### config.mk
export PLATFORM = ihp-sg13g2
export DESIGN_NAME = stepper_seq_ctrl
export DESIGN_NICKNAME = d
export VERILOG_FILES = /design/src/rtl/stepper_seq_ctrl.sv
export SDC_FILE = /design/constraint.sdc
export NUM_CORES = 1
export LEC_CHECK = 0
export BUFFER_PORTS_ARGS = -buffer_cell sg13g2_buf_2
export CAP_MARGIN = 20
export CORE_ASPECT_RATIO = 1.75
export CORE_MARGIN = 22
export CORE_UTILIZATION = 53
export CTS_BUF_LIST = sg13g2_buf_16
export CTS_CLUSTER_SIZE = 6
export DETAILED_ROUTE_END_ITERATION = 8
export MAX_ROUTING_LAYER = Metal4
export PLACE_DENSITY = 0.84
export SKIP_CTS_REPAIR_TIMING = 1
export SLEW_MARGIN = 20
export SYNTH_ARGS = -nofsm -noshare
export SYNTH_HDL_FRONTEND = slang
export SYNTH_SLANG_ARGS = --single-unit
### constraint.sdc
create_clock -name clk -period 1.94 [get_ports clk]
set_clock_uncertainty 0.15 [all_clocks]
set_input_delay 0.194 -clock clk [delete_from_list [all_inputs] [get_ports clk]]
set_output_delay 0.194 -clock clk [all_outputs]
set_load 0.01 [all_outputs]
### src/rtl/stepper_seq_ctrl.sv
// Unipolar stepper sequencer: wave/full/half-step phase generation with a
// counted move, start/busy/done handshake, abort and optional idle hold.
module stepper_seq_ctrl #(
  parameter int BASE_DIV = 1000,
  parameter int SPD_W    = 4,
  parameter int CNT_W    = 16,
  parameter bit HOLD     = 1'b1
) (
  input  logic             clk,
  input  logic             rstn,
  input  logic             start,
  input  logic             stop,
  input  logic             dir,
  input  logic [1:0]       mode,
  input  logic [SPD_W-1:0] speed,
  input  logic [CNT_W-1:0] steps,
  output logic [3:0]       out,
  output logic             busy,
  output logic             done,
  output logic [CNT_W-1:0] remain
);

  localparam int PW = $clog2((2 ** SPD_W) * BASE_DIV);

  typedef enum logic {IDLE, RUN} state_t;

  state_t           state_reg, state_next;
  logic [2:0]       ph_reg, ph_next;
  logic [CNT_W-1:0] remain_reg, remain_next;
  logic [PW-1:0]    cnt_reg, cnt_next;
  logic [PW-1:0]    term_reg, term_next;
  logic             dir_reg, dir_next;
  logic             half_reg, half_next;
  logic             done_reg, done_next;

  logic [SPD_W:0]   speed_p1;
  logic [PW-1:0]    term_calc;
  logic [2:0]       ph_inc;
  logic             misalign;

  function automatic logic [3:0] pattern(input logic [2:0] p);
    case (p)
      3'd0:    pattern = 4'b1000;
      3'd1:    pattern = 4'b1100;
      3'd2:    pattern = 4'b0100;
      3'd3:    pattern = 4'b0110;
      3'd4:    pattern = 4'b0010;
      3'd5:    pattern = 4'b0011;
      3'd6:    pattern = 4'b0001;
      default: pattern = 4'b1001;
    endcase
  endfunction

  // speed+1 is formed one bit wider so an all-ones speed cannot wrap to zero
  always_comb begin
    speed_p1  = {1'b0, speed} + {{SPD_W{1'b0}}, 1'b1};
    term_calc = PW'(32'(speed_p1) * 32'(BASE_DIV) - 32'd1);
    ph_inc    = half_reg ? 3'd1 : 3'd2;
    // wave lives on even phases, full (and reserved) on odd, half anywhere
    case (mode)
      2'b00:   misalign = ph_reg[0];
      2'b10:   misalign = 1'b0;
      default: misalign = ~ph_reg[0];
    endcase
  end

  always_comb begin
    state_next  = state_reg;
    ph_next     = ph_reg;
    remain_next = remain_reg;
    cnt_next    = cnt_reg;
    term_next   = term_reg;
    dir_next    = dir_reg;
    half_next   = half_reg;
    done_next   = 1'b0;
    case (state_reg)
      IDLE: begin
        if (start) begin
          if (steps != '0) begin
            state_next  = RUN;
            dir_next    = dir;
            half_next   = (mode == 2'b10);
            term_next   = term_calc;
            remain_next = steps;
            cnt_next    = '0;
            if (misalign) ph_next = dir ? ph_reg + 3'd1 : ph_reg - 3'd1;
          end else begin
            done_next = 1'b1;
          end
        end
      end
      RUN: begin
        if (stop) begin
          state_next = IDLE;
        end else if (cnt_reg == term_reg) begin
          cnt_next    = '0;
          ph_next     = dir_reg ? ph_reg + ph_inc : ph_reg - ph_inc;
          remain_next = remain_reg - CNT_W'(1);
          if (remain_reg == CNT_W'(1)) begin
            state_next = IDLE;
            done_next  = 1'b1;
          end
        end else begin
          cnt_next = cnt_reg + PW'(1);
        end
      end
      default: state_next = IDLE;
    endcase
  end

  always_ff @(posedge clk or negedge rstn) begin
    if (!rstn) begin
      state_reg  <= IDLE;
      ph_reg     <= 3'd0;
      remain_reg <= '0;
      cnt_reg    <= '0;
      term_reg   <= '0;
      dir_reg    <= 1'b0;
      half_reg   <= 1'b0;
      done_reg   <= 1'b0;
    end else begin
      state_reg  <= state_next;
      ph_reg     <= ph_next;
      remain_reg <= remain_next;
      cnt_reg    <= cnt_next;
      term_reg   <= term_next;
      dir_reg    <= dir_next;
      half_reg   <= half_next;
      done_reg   <= done_next;
    end
  end

  assign busy   = (state_reg == RUN);
  assign done   = done_reg;
  assign remain = remain_reg;
  assign out    = (busy || HOLD) ? pattern(ph_reg) : 4'b0000;

endmodule

### ihp-sg13g2_excerpts/config.mk
# From ihp-sg13g2/config.mk (excerpt)
# A value set with ?= is a default, which the design's own settings replace.
export DONT_USE_CELLS += \
sg13g2_lgcp_1 \
sg13g2_sighold \
sg13g2_slgcp_1 \
sg13g2_dfrbp_2
export MIN_ROUTING_LAYER    ?= Metal2
export MAX_ROUTING_LAYER    ?= Metal5
### ihp-sg13g2_excerpts/tech.lef
# From ihp-sg13g2/lef/sg13g2_tech.lef (excerpt)
LAYER Metal1
  TYPE ROUTING ;
  DIRECTION HORIZONTAL ;
  PITCH 0.42 ;
  WIDTH 0.16 ;
END Metal1
LAYER Metal2
  TYPE ROUTING ;
  DIRECTION VERTICAL ;
  PITCH 0.48 ;
  WIDTH 0.20 ;
END Metal2
LAYER Metal3
  TYPE ROUTING ;
  DIRECTION HORIZONTAL ;
  PITCH 0.42 ;
  WIDTH 0.20 ;
END Metal3
LAYER Metal4
  TYPE ROUTING ;
  DIRECTION VERTICAL ;
  PITCH 0.48 ;
  WIDTH 0.20 ;
END Metal4
LAYER Metal5
  TYPE ROUTING ;
  DIRECTION HORIZONTAL ;
  PITCH 0.42 ;
  WIDTH 0.20 ;
END Metal5
# From ihp-sg13g2/lef/sg13g2_stdcell.lef (excerpt)
SITE CoreSite
  CLASS CORE ;
  SIZE 0.48 BY 3.78 ;
END CoreSite
### ihp-sg13g2_excerpts/setRC.tcl
# From ihp-sg13g2/setRC.tcl (excerpt)
# kohm/um and pF/um, for estimates until the routed wires are extracted.
set_layer_rc -layer Metal2 -resistance 2.53519E-03 -capacitance 1.69121E-04
set_layer_rc -layer Metal3 -resistance 1.54329E-03 -capacitance 1.82832E-04
set_layer_rc -layer Metal4 -resistance 6.31424E-04 -capacitance 1.66454E-04
set_layer_rc -layer Metal5 -resistance 6.84051E-04 -capacitance 8.57431E-05
set_wire_rc -signal -resistance 2.07259E-03 -capacitance 1.73072E-04
set_wire_rc -clock -resistance 2.48603E-03 -capacitance 1.44812E-04
### ihp-sg13g2_excerpts/cells.lib
/* Parts of the Liberty data used for synthesis and timing (excerpt, values as in the source).
   Cells: for some kinds of gate, the type with the most total area after synthesis of the first
   run. It also covers part of the worst setup path after layout of the first run. Some of that
   path's arcs have their delay table, in full. Where several tables fit an arc's edges, the slowest
   sets its delay; tables that set no delay on this path are left out. The other tables are samples,
   cut to their first index points. Other cells, attributes and tables are omitted. */
/* ihp-sg13g2/lib/sg13g2_stdcell_typ_1p20V_25C.lib */
library (sg13g2_stdcell_typ_1p20V_25C) {
  delay_model : table_lookup;
  capacitive_load_unit (1,pf);
  leakage_power_unit : "1pW";
  time_unit : "1ns";
  voltage_unit : "1V";
  nom_temperature : 25;
  nom_voltage : 1.2;
  operating_conditions (sg13g2_stdcell_typ_1p20V_25C) {
    process : 1;
    temperature : 25;
    voltage : 1.2;
  }
  power_lut_template (POWER_7x7ds1) {
    variable_1 : input_transition_time;
    variable_2 : total_output_net_capacitance;
  }
  lu_table_template (TIMING_DELAY_7x7ds1) {
    variable_1 : input_net_transition;
    variable_2 : total_output_net_capacitance;
  }
  power_lut_template (passive_POWER_7x1ds1) {
    variable_1 : input_transition_time;
  }
  cell (sg13g2_a221oi_1) {
    area : 14.5152;
    pin (Y) {
      direction : "output";
      function : "!((A1*A2)+(B1*B2)+C1)";
      timing () {
        related_pin : "B1";
        timing_sense : negative_unate;
        timing_type : combinational;
        when : "(A1 * !A2 * B2 * !C1)";
        cell_rise (TIMING_DELAY_7x7ds1) {
          index_1 ("0.0186, 0.0966, 0.174, 0.3294, 0.6408, 1.263, 2.5074");
          index_2 ("0.001, 0.0234, 0.039, 0.0648, 0.108, 0.18, 0.3");
          values ( \
            "0.0954356, 0.296232, 0.433787, 0.660945, 1.04095, 1.67418, 2.72955", \
            "0.122105, 0.32595, 0.464102, 0.691878, 1.0722, 1.70558, 2.76193", \
            "0.141586, 0.351917, 0.490416, 0.718543, 1.0994, 1.73289, 2.78956", \
            "0.169938, 0.40228, 0.54362, 0.772564, 1.15366, 1.78748, 2.84372", \
            "0.207464, 0.48954, 0.64349, 0.881386, 1.26593, 1.90095, 2.95675", \
            "0.254606, 0.618826, 0.801697, 1.06937, 1.4767, 2.12261, 3.17955", \
            "0.323366, 0.80188, 1.03714, 1.36095, 1.83484, 2.5348, 3.6255" \
          );
        }
      }
    }
    pin (A1) {
      direction : "input";
      capacitance : 0.00296655;
      rise_capacitance : 0.00294125;
      fall_capacitance : 0.00299185;
    }
    pin (A2) {
      direction : "input";
      capacitance : 0.00300247;
      rise_capacitance : 0.00305076;
      fall_capacitance : 0.00295419;
    }
    pin (B1) {
      direction : "input";
      capacitance : 0.00292453;
      rise_capacitance : 0.00291621;
      fall_capacitance : 0.00293285;
    }
    pin (B2) {
      direction : "input";
      capacitance : 0.00302059;
      rise_capacitance : 0.00308525;
      fall_capacitance : 0.00295594;
    }
    pin (C1) {
      direction : "input";
      capacitance : 0.0028559;
      rise_capacitance : 0.00293337;
      fall_capacitance : 0.00277843;
    }
  }
  cell (sg13g2_and3_1) {
    area : 12.7008;
    pin (X) {
      direction : "output";
      function : "(A*B*C)";
      timing () {
        related_pin : "C";
        timing_sense : positive_unate;
        timing_type : combinational;
        cell_rise (TIMING_DELAY_7x7ds1) {
          index_1 ("0.0186, 0.0966, 0.174, 0.3294, 0.6408, 1.263, 2.5074");
          index_2 ("0.001, 0.0234, 0.039, 0.0648, 0.108, 0.18, 0.3");
          values ( \
            "0.102966, 0.178324, 0.22243, 0.294124, 0.413739, 0.612853, 0.944214", \
            "0.132, 0.208011, 0.252019, 0.323793, 0.443281, 0.642261, 0.973695", \
            "0.152779, 0.230248, 0.274508, 0.346346, 0.466001, 0.665074, 0.997022", \
            "0.18448, 0.264937, 0.309197, 0.381143, 0.500783, 0.699853, 1.03113", \
            "0.230182, 0.31692, 0.361601, 0.433694, 0.553215, 0.752401, 1.08406", \
            "0.288852, 0.39, 0.4359, 0.508476, 0.62829, 0.827051, 1.15799", \
            "0.366046, 0.489932, 0.541633, 0.617824, 0.73948, 0.938305, 1.27002" \
          );
        }
      }
    }
    pin (A) {
      direction : "input";
      capacitance : 0.00253572;
      rise_capacitance : 0.0025286;
      fall_capacitance : 0.00254283;
    }
    pin (B) {
      direction : "input";
      capacitance : 0.00251441;
      rise_capacitance : 0.00255653;
      fall_capacitance : 0.00247229;
    }
    pin (C) {
      direction : "input";
      capacitance : 0.00252248;
      rise_capacitance : 0.00257661;
      fall_capacitance : 0.00246835;
    }
  }
  cell (sg13g2_dfrbpq_1) {
    area : 48.9888;
    cell_leakage_power : 510.516;
    pin (Q) {
      direction : "output";
      function : "IQ";
    }
    pin (CLK) {
      direction : "input";
      capacitance : 0.00276968;
      rise_capacitance : 0.00296935;
      fall_capacitance : 0.00253673;
      internal_power () {
        rise_power (passive_POWER_7x1ds1) {
          index_1 ("0.0186, 0.0966");
          values ( \
            "0.0110468, 0.0106605" \
          );
        }
      }
    }
    pin (D) {
      direction : "input";
      capacitance : 0.00141962;
      rise_capacitance : 0.00140953;
      fall_capacitance : 0.00142972;
    }
    pin (RESET_B) {
      direction : "input";
      capacitance : 0.00508666;
      rise_capacitance : 0.00509659;
      fall_capacitance : 0.00507838;
    }
    ff (IQ,IQN) {
      clear : "RESET_B'";
      clocked_on : "CLK";
      next_state : "D";
    }
  }
  cell (sg13g2_mux2_1) {
    area : 18.144;
    cell_leakage_power : 246.339;
    pin (X) {
      direction : "output";
      function : "(!S*A0)+(S*A1)";
    }
    pin (A0) {
      direction : "input";
      capacitance : 0.00278055;
      rise_capacitance : 0.00282301;
      fall_capacitance : 0.00273808;
    }
    pin (A1) {
      direction : "input";
      capacitance : 0.00288461;
      rise_capacitance : 0.0029269;
      fall_capacitance : 0.00284232;
    }
    pin (S) {
      direction : "input";
      capacitance : 0.00505031;
      rise_capacitance : 0.00509659;
      fall_capacitance : 0.00500403;
    }
  }
  cell (sg13g2_xnor2_1) {
    area : 14.5152;
    cell_leakage_power : 194.767;
    pin (Y) {
      direction : "output";
      function : "!(A^B)";
      internal_power () {
        related_pin : "B";
        rise_power (POWER_7x7ds1) {
          index_1 ("0.0186, 0.0966");
          index_2 ("0.001, 0.0234, 0.039");
          values ( \
            "0.00795466, 0.0079216, 0.00774113", \
            "0.00761747, 0.00777512, 0.00773681" \
          );
        }
      }
    }
    pin (A) {
      direction : "input";
      capacitance : 0.00562179;
      rise_capacitance : 0.00565498;
      fall_capacitance : 0.0055886;
    }
    pin (B) {
      direction : "input";
      capacitance : 0.00508831;
      rise_capacitance : 0.00510961;
      fall_capacitance : 0.00506701;
    }
  }
}
# Cells and area after synthesis of the first run, for the excerpt's cell types
# cell n area_um2
set synth_cell_usage {}
lappend synth_cell_usage {dfrbpq_1 46 2253.5}
lappend synth_cell_usage {xnor2_1 19 275.8}
lappend synth_cell_usage {mux2_1 14 254.0}
lappend synth_cell_usage {a221oi_1 7 101.6}
lappend synth_cell_usage {and3_1 3 38.1}
lappend synth_cell_usage {{types not in the excerpt (29)} 237 2334.7}
lappend synth_cell_usage {{all cells} 326 5257.7}

# Cell delays on the worst setup path of the routed design of the first run
# With extracted wires. A load is pins plus wire; the timer also models wire resistance, so a delay can differ from the table's value at that load.
dict set report layout_path_start {
  path_kind {flip-flop to flip-flop}
  launch_clock_arrival_ns 0.1606
}
# cell arc edge_in_out wire_delay_in_ns input_slew_ns fanout load_pF arc_delay_ns
set layout_arcs {}
lappend layout_arcs {dfrbpq_1 {CLK -> Q} {rise -> rise} 0.0000 0.0226 7 0.0313 0.2452}
lappend layout_arcs {and3_1 {A -> X} {rise -> rise} 0.0007 0.1326 3 0.0168 0.1864}
lappend layout_arcs {and3_1 {C -> X} {rise -> rise} 0.0001 0.0848 1 0.0048 0.1405}
lappend layout_arcs {o21ai_1 {A1 -> Y} {rise -> fall} 0.0000 0.0395 5 0.0251 0.1575}
lappend layout_arcs {buf_1 {A -> X} {fall -> fall} 0.0005 0.1628 5 0.0254 0.1647}
lappend layout_arcs {nor4_2 {A -> Y} {fall -> rise} 0.0002 0.0860 4 0.0219 0.2587}
lappend layout_arcs {mux2_1 {S -> X} {rise -> fall} 0.0003 0.2361 1 0.0048 0.2166}
lappend layout_arcs {a221oi_1 {B1 -> Y} {fall -> rise} 0.0000 0.0407 1 0.0024 0.1156}
dict set report layout_capture {
  t_arrival_ns 1.6478
  required_ns 1.8069
  setup_slack_ns 0.1590
}

==> flow_summary.yaml, run 1 <==
outcome:
  outcome: "finished clean"
floorplanning:
  die_w_um: 119
  tap_cells: 0
  die_h_um: 176
  pin_count: 49
  die-area_um2: 21000
  core-area_um2: 9620
  start_util_pct: 54.6
  rows: 34
power_and_ir_drop:
  p_clk_share_pct: 28.0
  p_leak_uw: 0.256
  seqPwrFrac_pct: 50.5
  p_sw_uw: 855
  ir_worst_vdd_mv: 6.78
  sw_frac_of_total_pct: 24.8
  total_power_uw: 3440
  p_comb_share_pct: 21.5
  power_density_nw_per_um2: 556
  internal_power_uw: 2590
grt:
  antenna_found_initial: 0
  grt_pass1_vias: 2673
  track_usage_pct: 10.9
  grt_use_metal4_pct: 0.496
  grt_max_degree: 9
  grt_first_pass_wirelength_mm: 17.9
  grt-ovfl-total: 0
  grt.busiest_layer: "Metal2"
  metal2_usage_pct: 22.5
  grtUsagemetal3_pct: 9.91
synth:
  yosysSeqAreaShare_pct: 42.9
  ys_ff_latch: 46
  syn_nets: 353
  netlist_area_um2: 5260
  synth_cell_types: 34
  postSynthAreaPerCell_um2: 16.1
  ys_warn_count: 1
  synthCells: 326
final_layout:
  num_antenna_cells: 0
  area.growth.synth_to_final_pct: 17.7
  fin_nets: 427
  final_cell_mix: "50 x buf_2, 46 x dfrbpq_1, 25 x buf_1, 22 x nor2_1, 22 x nand2_1"
  largest_reg_flops: 16
  layout_commonest_cell: "buf_2"
  finalNonFillerCells: 400
  drive_above_1_share_pct: 21.0
route:
  drc: 0
  routed_via_density: 7.07
  wl_per_cell_um: 29.0
  antenna_left: 0
  drt_iter0_drc: 195
  vias: 2829
  wl_mm: 11.6
  first_pass_iters: 4
hold_path:
  whs_path_depth: 3
  hold_path_class: "in2reg"
sta:
  setup_violations: 0
  rsz0062_at_grt: "no"
  fin_crit_sh_pct: 91.8
  drv_fanout: 0
  relSlewSlack_pct: 87.5
  drv_slew: 0
  tightest_slew_ns: 0.313
  min_period_ns: 1.78
  fmaxAchievable_mhz: 561
  finalHoldViolations: 0
  tns_ns: 0
placed_design:
  io_buffers: 48
  place_hpwl_mm: 9.19
  dp_cells: 389
  finalWeightedCongestion: 0.664
setup_path:
  crit_type: "reg2reg"
  startpoint_type: "flop"
  r2r_cells: 7
  critPathRequiredTime_ns: 1.81
  crit_arrival_ns: 1.65
  end_kind: "flop"
  crit_path_max_fanout: 7
clock_tree:
  path_clk_slew_ns: 0.02
  cts_root_buf: "buf_16"
  cts_tree: "done"
  cts_sinks: 46
  clock_path_buffers: 2
  clk_latency_ns: 0.16
  cts_made_buffers: 9
  htree_num_levels: 3
job:
  maxCapViolations: 0
-- worst max-delay path: stages (launching register included) --
cell	delay, ns
dfrbpq_1	0.25
and3_1	0.19
and3_1	0.14
o21ai_1	0.16
buf_1	0.16
nor4_2	0.26
mux2_1	0.22
a221oi_1	0.12
-- cells by family after synthesis --
kind of cell / count (synthesis) / synth area share [%]
simple gates: 152 / 28.6
compound gates: 55 / 10.9
flops: 46 / 42.9
buf+inv: 32 / 5.07
xor+xnor: 24 / 6.63
mux: 17 / 5.97
-- metal layers --
layer   share of wire [%]  wire [µm]
Metal3                 37       4310
Metal2                 53       6190
Metal5                  0          0
Metal4                9.5       1100
-- metrics by stage --
| stage | hold WS (ns) | worst slack [ns] | cell area (µm²) | utilization [%] |
|---|---|---|---|---|
| after floorplan | 0.120 | 0.473 | 5260 | - |
| after global placement | 0.133 | 0.258 | 5770 | 60.0 |
| after detailed placement | 0.145 | 0.183 | 5770 | 60.0 |
| after CTS | 0.0828 | 0.172 | 6190 | 64.3 |
| after global routing | 0.0848 | 0.0281 | 6190 | 64.3 |
| final | 0.0942 | 0.159 | 6190 | 64.3 |
-- worst paths after layout --
check	slack [ns]	endpoint	startpoint
worst max-delay path	0.16	remain[4]	cnt_reg[0]
max in group asynchronous	1.00	term_reg[11]	rstn
min in group asynchronous	0.11	remain[11]	rstn
worst max register to register	0.16	remain[4]	cnt_reg[0]
worst min-delay path	0.09	half_reg	mode[1]
worst min register to register	0.14	term_reg[5]	term_reg[5]
-- area by class of cell --
type,instances,area [µm²]
Clock buffer,9,408
Timing Repair Buffer,77,682
Clock inverter,2,10.9
Fill cell,476,3430
Multi-Input combinational cell,248,2740
Inverter,18,98.0
Sequential cell,46,2250
-- power by group through the flow --
stage                     sequential, µW  combinational (µW)  clock, µW
after floorplan                     1710                 450          0
after global placement              1740                 720          0
after detailed placement            1750                 736          0
final                               1740                 740        963
after global routing                1770                 815       1000
after CTS                           1740                 745        968
-- cells in the mapped netlist --
master    number  area share (%)
buf_8          2            0.90
nor4_2         6             2.5
mux2_1        14             4.8
and4_1         3            0.83
nand3_1        9             1.6
nor2_2        10             2.1
buf_2          7             1.2
buf_4          3            0.83
and2_1         7             1.2
nor4_1        14             2.9
and3_1         3            0.72
nand2b_1       7             1.2
xor2_1         5             1.4
a21oi_1       13             2.2
a22oi_1       11             2.3
and2_2         1            0.21
nor2_1        22             3.0
inv_1         18             1.9
nand3b_1       2            0.48
dfrbpq_1      46              43
nand4_1        6             1.2
mux2_2         3             1.1
xnor2_1       19             5.2
o21ai_1       20             3.5
or3_1          6             1.4
a21o_1         4            0.97
nand2_1       22             3.0
a221oi_1       7             1.9
nor3_1        12             2.1
nor2b_1       10             1.7
buf_1          2            0.28
or4_1          2            0.55
nand2_2        3            0.62
or2_1          7             1.2
No activity file was read; power rests on OpenSTA's default activity.
==> run 2: changes to the inputs <==
PLACE_DENSITY = 0.76   (was 0.84)
==> run 2 against run 1 <==
  * Critical path depth rose by 1
  * Power decreased by 0.56%
  * First-iteration DRC count fell by 30%
  * Final cell count is 0.50% higher
  * Via count is 2.8% lower
  * Largest cell class unchanged
  * Highest routed layer unchanged
==> flow_summary.yaml, run 2 (same netlist as run 1, synthesis figures left out) <==
outcome:
  outcome: "finished clean"
floorplanning:
  rows: 34
  start_util_pct: 54.6
  pin_count: 49
  die_h_um: 176
  die-area_um2: 21000
  die_w_um: 119
  core-area_um2: 9620
  tap_cells: 0
route:
  wl_per_cell_um: 28.0
  first_pass_iters: 4
  vias: 2749
  wl_mm: 11.3
  antenna_left: 0
  drt_iter0_drc: 137
  drc: 0
  routed_via_density: 6.84
grt:
  grt-ovfl-total: 0
  grt_max_degree: 9
  track_usage_pct: 10.6
  grt_first_pass_wirelength_mm: 17.4
  grt_pass1_vias: 2558
  antenna_found_initial: 0
setup_path:
  r2r-start: "cnt_reg[0]"
  startpoint_type: "flop"
  critPathSlowestCell: "o21ai_1"
  crit_path_cell_trace: "and3_1 > and3_1 > o21ai_1 > buf_1 > or2_1 > buf_1 > or3_1 > nand4_1"
  critPathRequiredTime_ns: 1.82
  crit_path_max_fanout: 8
  r2r_end: "remain[9]"
  cp_top_family: "simple AND/OR/NAND/NOR gates"
  end_kind: "flop"
  r2r_slack_ns: 0.18
  critPathBufInv: 2
  r2r_cells: 8
  max_stage_delay_ns: 0.31
  crit_type: "reg2reg"
  crit_arrival_ns: 1.64
placed_design:
  finalWeightedCongestion: 0.646
  dp_cells: 391
  io_buffers: 48
  place_ws_ns: 0.217
  place_hpwl_mm: 9.00
  place_area_um2: 5750
hold_path:
  hp-start: "mode[1]"
  hold_path_class: "in2reg"
  whs_path_depth: 3
  whs_endpoint: "half_reg"
clock_tree:
  htree_num_levels: 3
  cts_tree: "done"
  clk_latency_ns: 0.16
  cts_root_buf: "buf_16"
  cts_sinks: 46
  cts_made_buffers: 9
  path_clk_slew_ns: 0.02
  clock_path_buffers: 2
sta:
  drv_slew: 0
  setup_violations: 0
  fin_crit_sh_pct: 90.7
  fmaxAchievable_mhz: 568
  finalWorstSetupSlack_ns: 0.180
  drv_fanout: 0
  finalHoldViolations: 0
  tightest_slew_ns: 0.370
  tns_ns: 0
  min_period_ns: 1.76
  relSlewSlack_pct: 85.2
  rsz0062_at_grt: "no"
final_layout:
  drive_above_1_share_pct: 20.1
  finalNonFillerCells: 402
  area.growth.synth_to_final_pct: 17.4
  final_area_um2: 6170
  layout_commonest_cell: "buf_2"
  final_cell_mix: "49 x buf_2, 46 x dfrbpq_1, 30 x buf_1, 22 x nor2_1, 22 x nand2_1"
  num_antenna_cells: 0
  largest_reg_flops: 16
  fin_nets: 429
power_and_ir_drop:
  p_leak_uw: 0.253
  ir_worst_vdd_mv: 4.68
  power_density_nw_per_um2: 555
job:
  maxCapViolations: 0
run 2: routing by layer:
layer	vias to the layer above	GRT usage, %	routed length [µm]	share of wire, %
Metal1	1346	-	-	-
Metal2	1228	22.7	6220	55
Metal3	175	8.67	3760	33
Metal4	0	1.01	1290	11
Metal5	-	-	0	0
run 2: how the worst max path moves through the flow:
stage          slack, ns    endpoint  cells after the start       start
2_1_floorplan       0.47  remain[13]                      7  cnt_reg[0]
3_3_place_gp        0.24   remain[1]                      9   steps[11]
3_5_place_dp        0.22   remain[1]                      9    steps[3]
4_1_cts             0.23   remain[9]                      8  cnt_reg[0]
5_1_grt             0.10   remain[9]                      8  cnt_reg[0]
6_report            0.18   remain[9]                      8  cnt_reg[0]
run 2: layout make-up:
class                      instances  area, µm²
clock buffer                       9        408
clock inverter                     2       10.9
fill                             486       3450
inverter                          18       98.0
multi-input combinational        248       2740
sequential                        46       2250
timing repair buffer              79        662
run 2: report_power, final:
group | internal, µW | switching (µW)
clock | 676 | 281
sequential | 1560 | 179
combinational | 352 | 380
total | 2580 | 840
run 2: worst register-to-register path, stage by stage (launching register included):
cell	delay, ns
dfrbpq_1	0.22
and3_1	0.13
and3_1	0.10
o21ai_1	0.31
buf_1	0.17
or2_1	0.10
buf_1	0.19
or3_1	0.15
nand4_1	0.11
run 2: per-stage QoR:
| stage | hold WS (ns) | total power (µW) | util (%) |
|---|---|---|---|
| floorplan | 0.120 | 2160 | - |
| global placement | 0.134 | 2450 | 59.8 |
| detailed placement | 0.149 | 2470 | 59.8 |
| CTS | 0.0741 | 3440 | 64.1 |
| global route | 0.0801 | 3580 | 64.1 |
| finish | 0.0841 | 3420 | 64.1 |
==> run 3: changes to the inputs <==
clock period = 2.2 ns   (was 1.94 ns; I/O delays follow)
==> run 3 against run 2 <==
  * Sequential share of layout area is 0.25 points higher
  * Sequential cell count stayed put
  * Worst hold slack better by 0.036 ns
  * Clock power is 11% lower
  * Worst setup slack better by 0.19 ns
  * Global-route usage is 0.20 points lower
  * Highest routed layer unchanged
==> flow_summary.yaml, run 3 (same netlist as run 1, synthesis figures left out) <==
floorplanning:
  die_h_um: 176
  start_util_pct: 54.6
  tap_cells: 0
  core-area_um2: 9620
  pin_count: 49
  die_w_um: 119
  rows: 34
  die-area_um2: 21000
power_and_ir_drop:
  p_sw_uw: 732
  p_comb_share_pct: 20.9
  internal_power_uw: 2280
  ir_worst_vdd_mv: 4.15
  p_leak_uw: 0.257
  power_density_nw_per_um2: 491
  sw_frac_of_total_pct: 24.3
  seqPwrFrac_pct: 50.8
  p_clk_share_pct: 28.3
placed_design:
  finalWeightedCongestion: 0.660
  io_buffers: 48
  place_hpwl_mm: 8.94
  place_area_um2: 5710
  place_ws_ns: 0.328
route:
  wl_mm: 11.1
  first_pass_iters: 4
  antenna_left: 0
  top_layer: "Metal4"
  wl_per_cell_um: 27.9
  drt_iter0_drc: 153
  vias: 2566
  routed-wl-metal4_um: 849
  drc: 0
  route.metal3.wl_mm: 3.77
  wl_metal2_mm: 6.45
  routed_via_density: 6.48
final_layout:
  area.growth.synth_to_final_pct: 16.6
  layout_commonest_cell: "buf_2"
  num_antenna_cells: 0
  final_area_um2: 6130
  multiInputGateArea_um2: 2740
  drive_above_1_share_pct: 20.7
  largest_reg_flops: 16
  seqCellArea_um2: 2250
  nFillCells: 492
  fin_util_pct: 63.7
  fin_nets: 423
  final_cell_mix: "50 x buf_2, 46 x dfrbpq_1, 23 x buf_1, 22 x nor2_1, 22 x nand2_1"
setup_path:
  critPathSlowestCell: "nand3_1"
  crit_path_cell_trace: "xor2_1 > nor4_1 > nand3_1 > nor4_1 > mux2_1 > a221oi_1"
  startpoint_type: "flop"
  cp_top_family: "simple AND/OR/NAND/NOR gates"
  crit_path_max_fanout: 8
  crit_type: "reg2reg"
  max_stage_delay_ns: 0.35
  critPathBufInv: 0
  crit_arrival_ns: 1.70
  critPathRequiredTime_ns: 2.07
  path_common_cell: "nor4_1"
  r2r_cells: 6
  end_kind: "flop"
  path_depth: 6
sta:
  finalHoldViolations: 0
  tightest_slew_ns: 0.367
  tns_ns: 0
  min_period_ns: 1.83
  setup_violations: 0
  drv_fanout: 0
  relSlewSlack_pct: 85.4
  fmaxAchievable_mhz: 547
  drv_slew: 0
  rsz0062_at_grt: "no"
  finalWorstSetupSlack_ns: 0.371
  fin_crit_sh_pct: 83.1
hold_path:
  hold_path_class: "in2async"
clock_tree:
  cts_tree: "done"
  htree_num_levels: 3
  clk_latency_ns: 0.16
  path_clk_slew_ns: 0.02
  cts_made_buffers: 9
  cts_root_buf: "buf_16"
  cts_sinks: 46
  clock_path_buffers: 2
grt:
  track_usage_pct: 10.4
  grt-ovfl-total: 0
  grt_max_degree: 9
  grt_first_pass_wirelength_mm: 17.3
  antenna_found_initial: 0
  grt_pass1_vias: 2629
outcome:
  outcome: "finished clean"
job:
  maxCapViolations: 0
-- run 3: area by class of cell --
type                            count  share of cell area (%)
Clock buffer                        9                    6.66
Sequential cell                    46                    36.8
Multi-Input combinational cell    248                    44.7
Timing Repair Buffer               73                    10.1
Clock inverter                      2                   0.178
Inverter                           18                    1.60
-- run 3: path summary, 6_finish.rpt --
kind / slack [ns] / to / from
setup / recovery: 0.37 / remain[13] / cnt_reg[7]
hold / removal: 0.12 / term_reg[8] / rstn
setup reg to reg: 0.37 / remain[13] / cnt_reg[7]
hold reg to reg: 0.14 / term_reg[5] / term_reg[5]
max in group asynchronous: 1.23 / remain[15] / rstn
min in group clk: 0.12 / remain[10] / steps[10]
-- run 3: power groups by stage --
stage	clock network [µW]	registers [µW]	logic (µW)
2_1_floorplan	0	1510	397
3_3_place_gp	0	1530	620
3_5_place_dp	0	1540	633
4_1_cts	858	1530	636
5_1_grt	884	1550	701
6_report	850	1530	630
-- run 3: metrics by stage --
stage	total power, µW	hold slack, ns	instances
final	3010	0.120	396
after CTS	3020	0.103	396
after detailed placement	2170	0.140	385
after global placement	2150	0.138	385
after floorplan	1910	0.120	326
after global routing	3140	0.110	396
-- run 3: metal layers --
metal | track usage, % | vias to the layer above
Metal4 | 0.496 | 0
Metal2 | 22.5 | 1133
Metal1 | - | 1335
Metal3 | 8.74 | 98
Metal5 | - | -
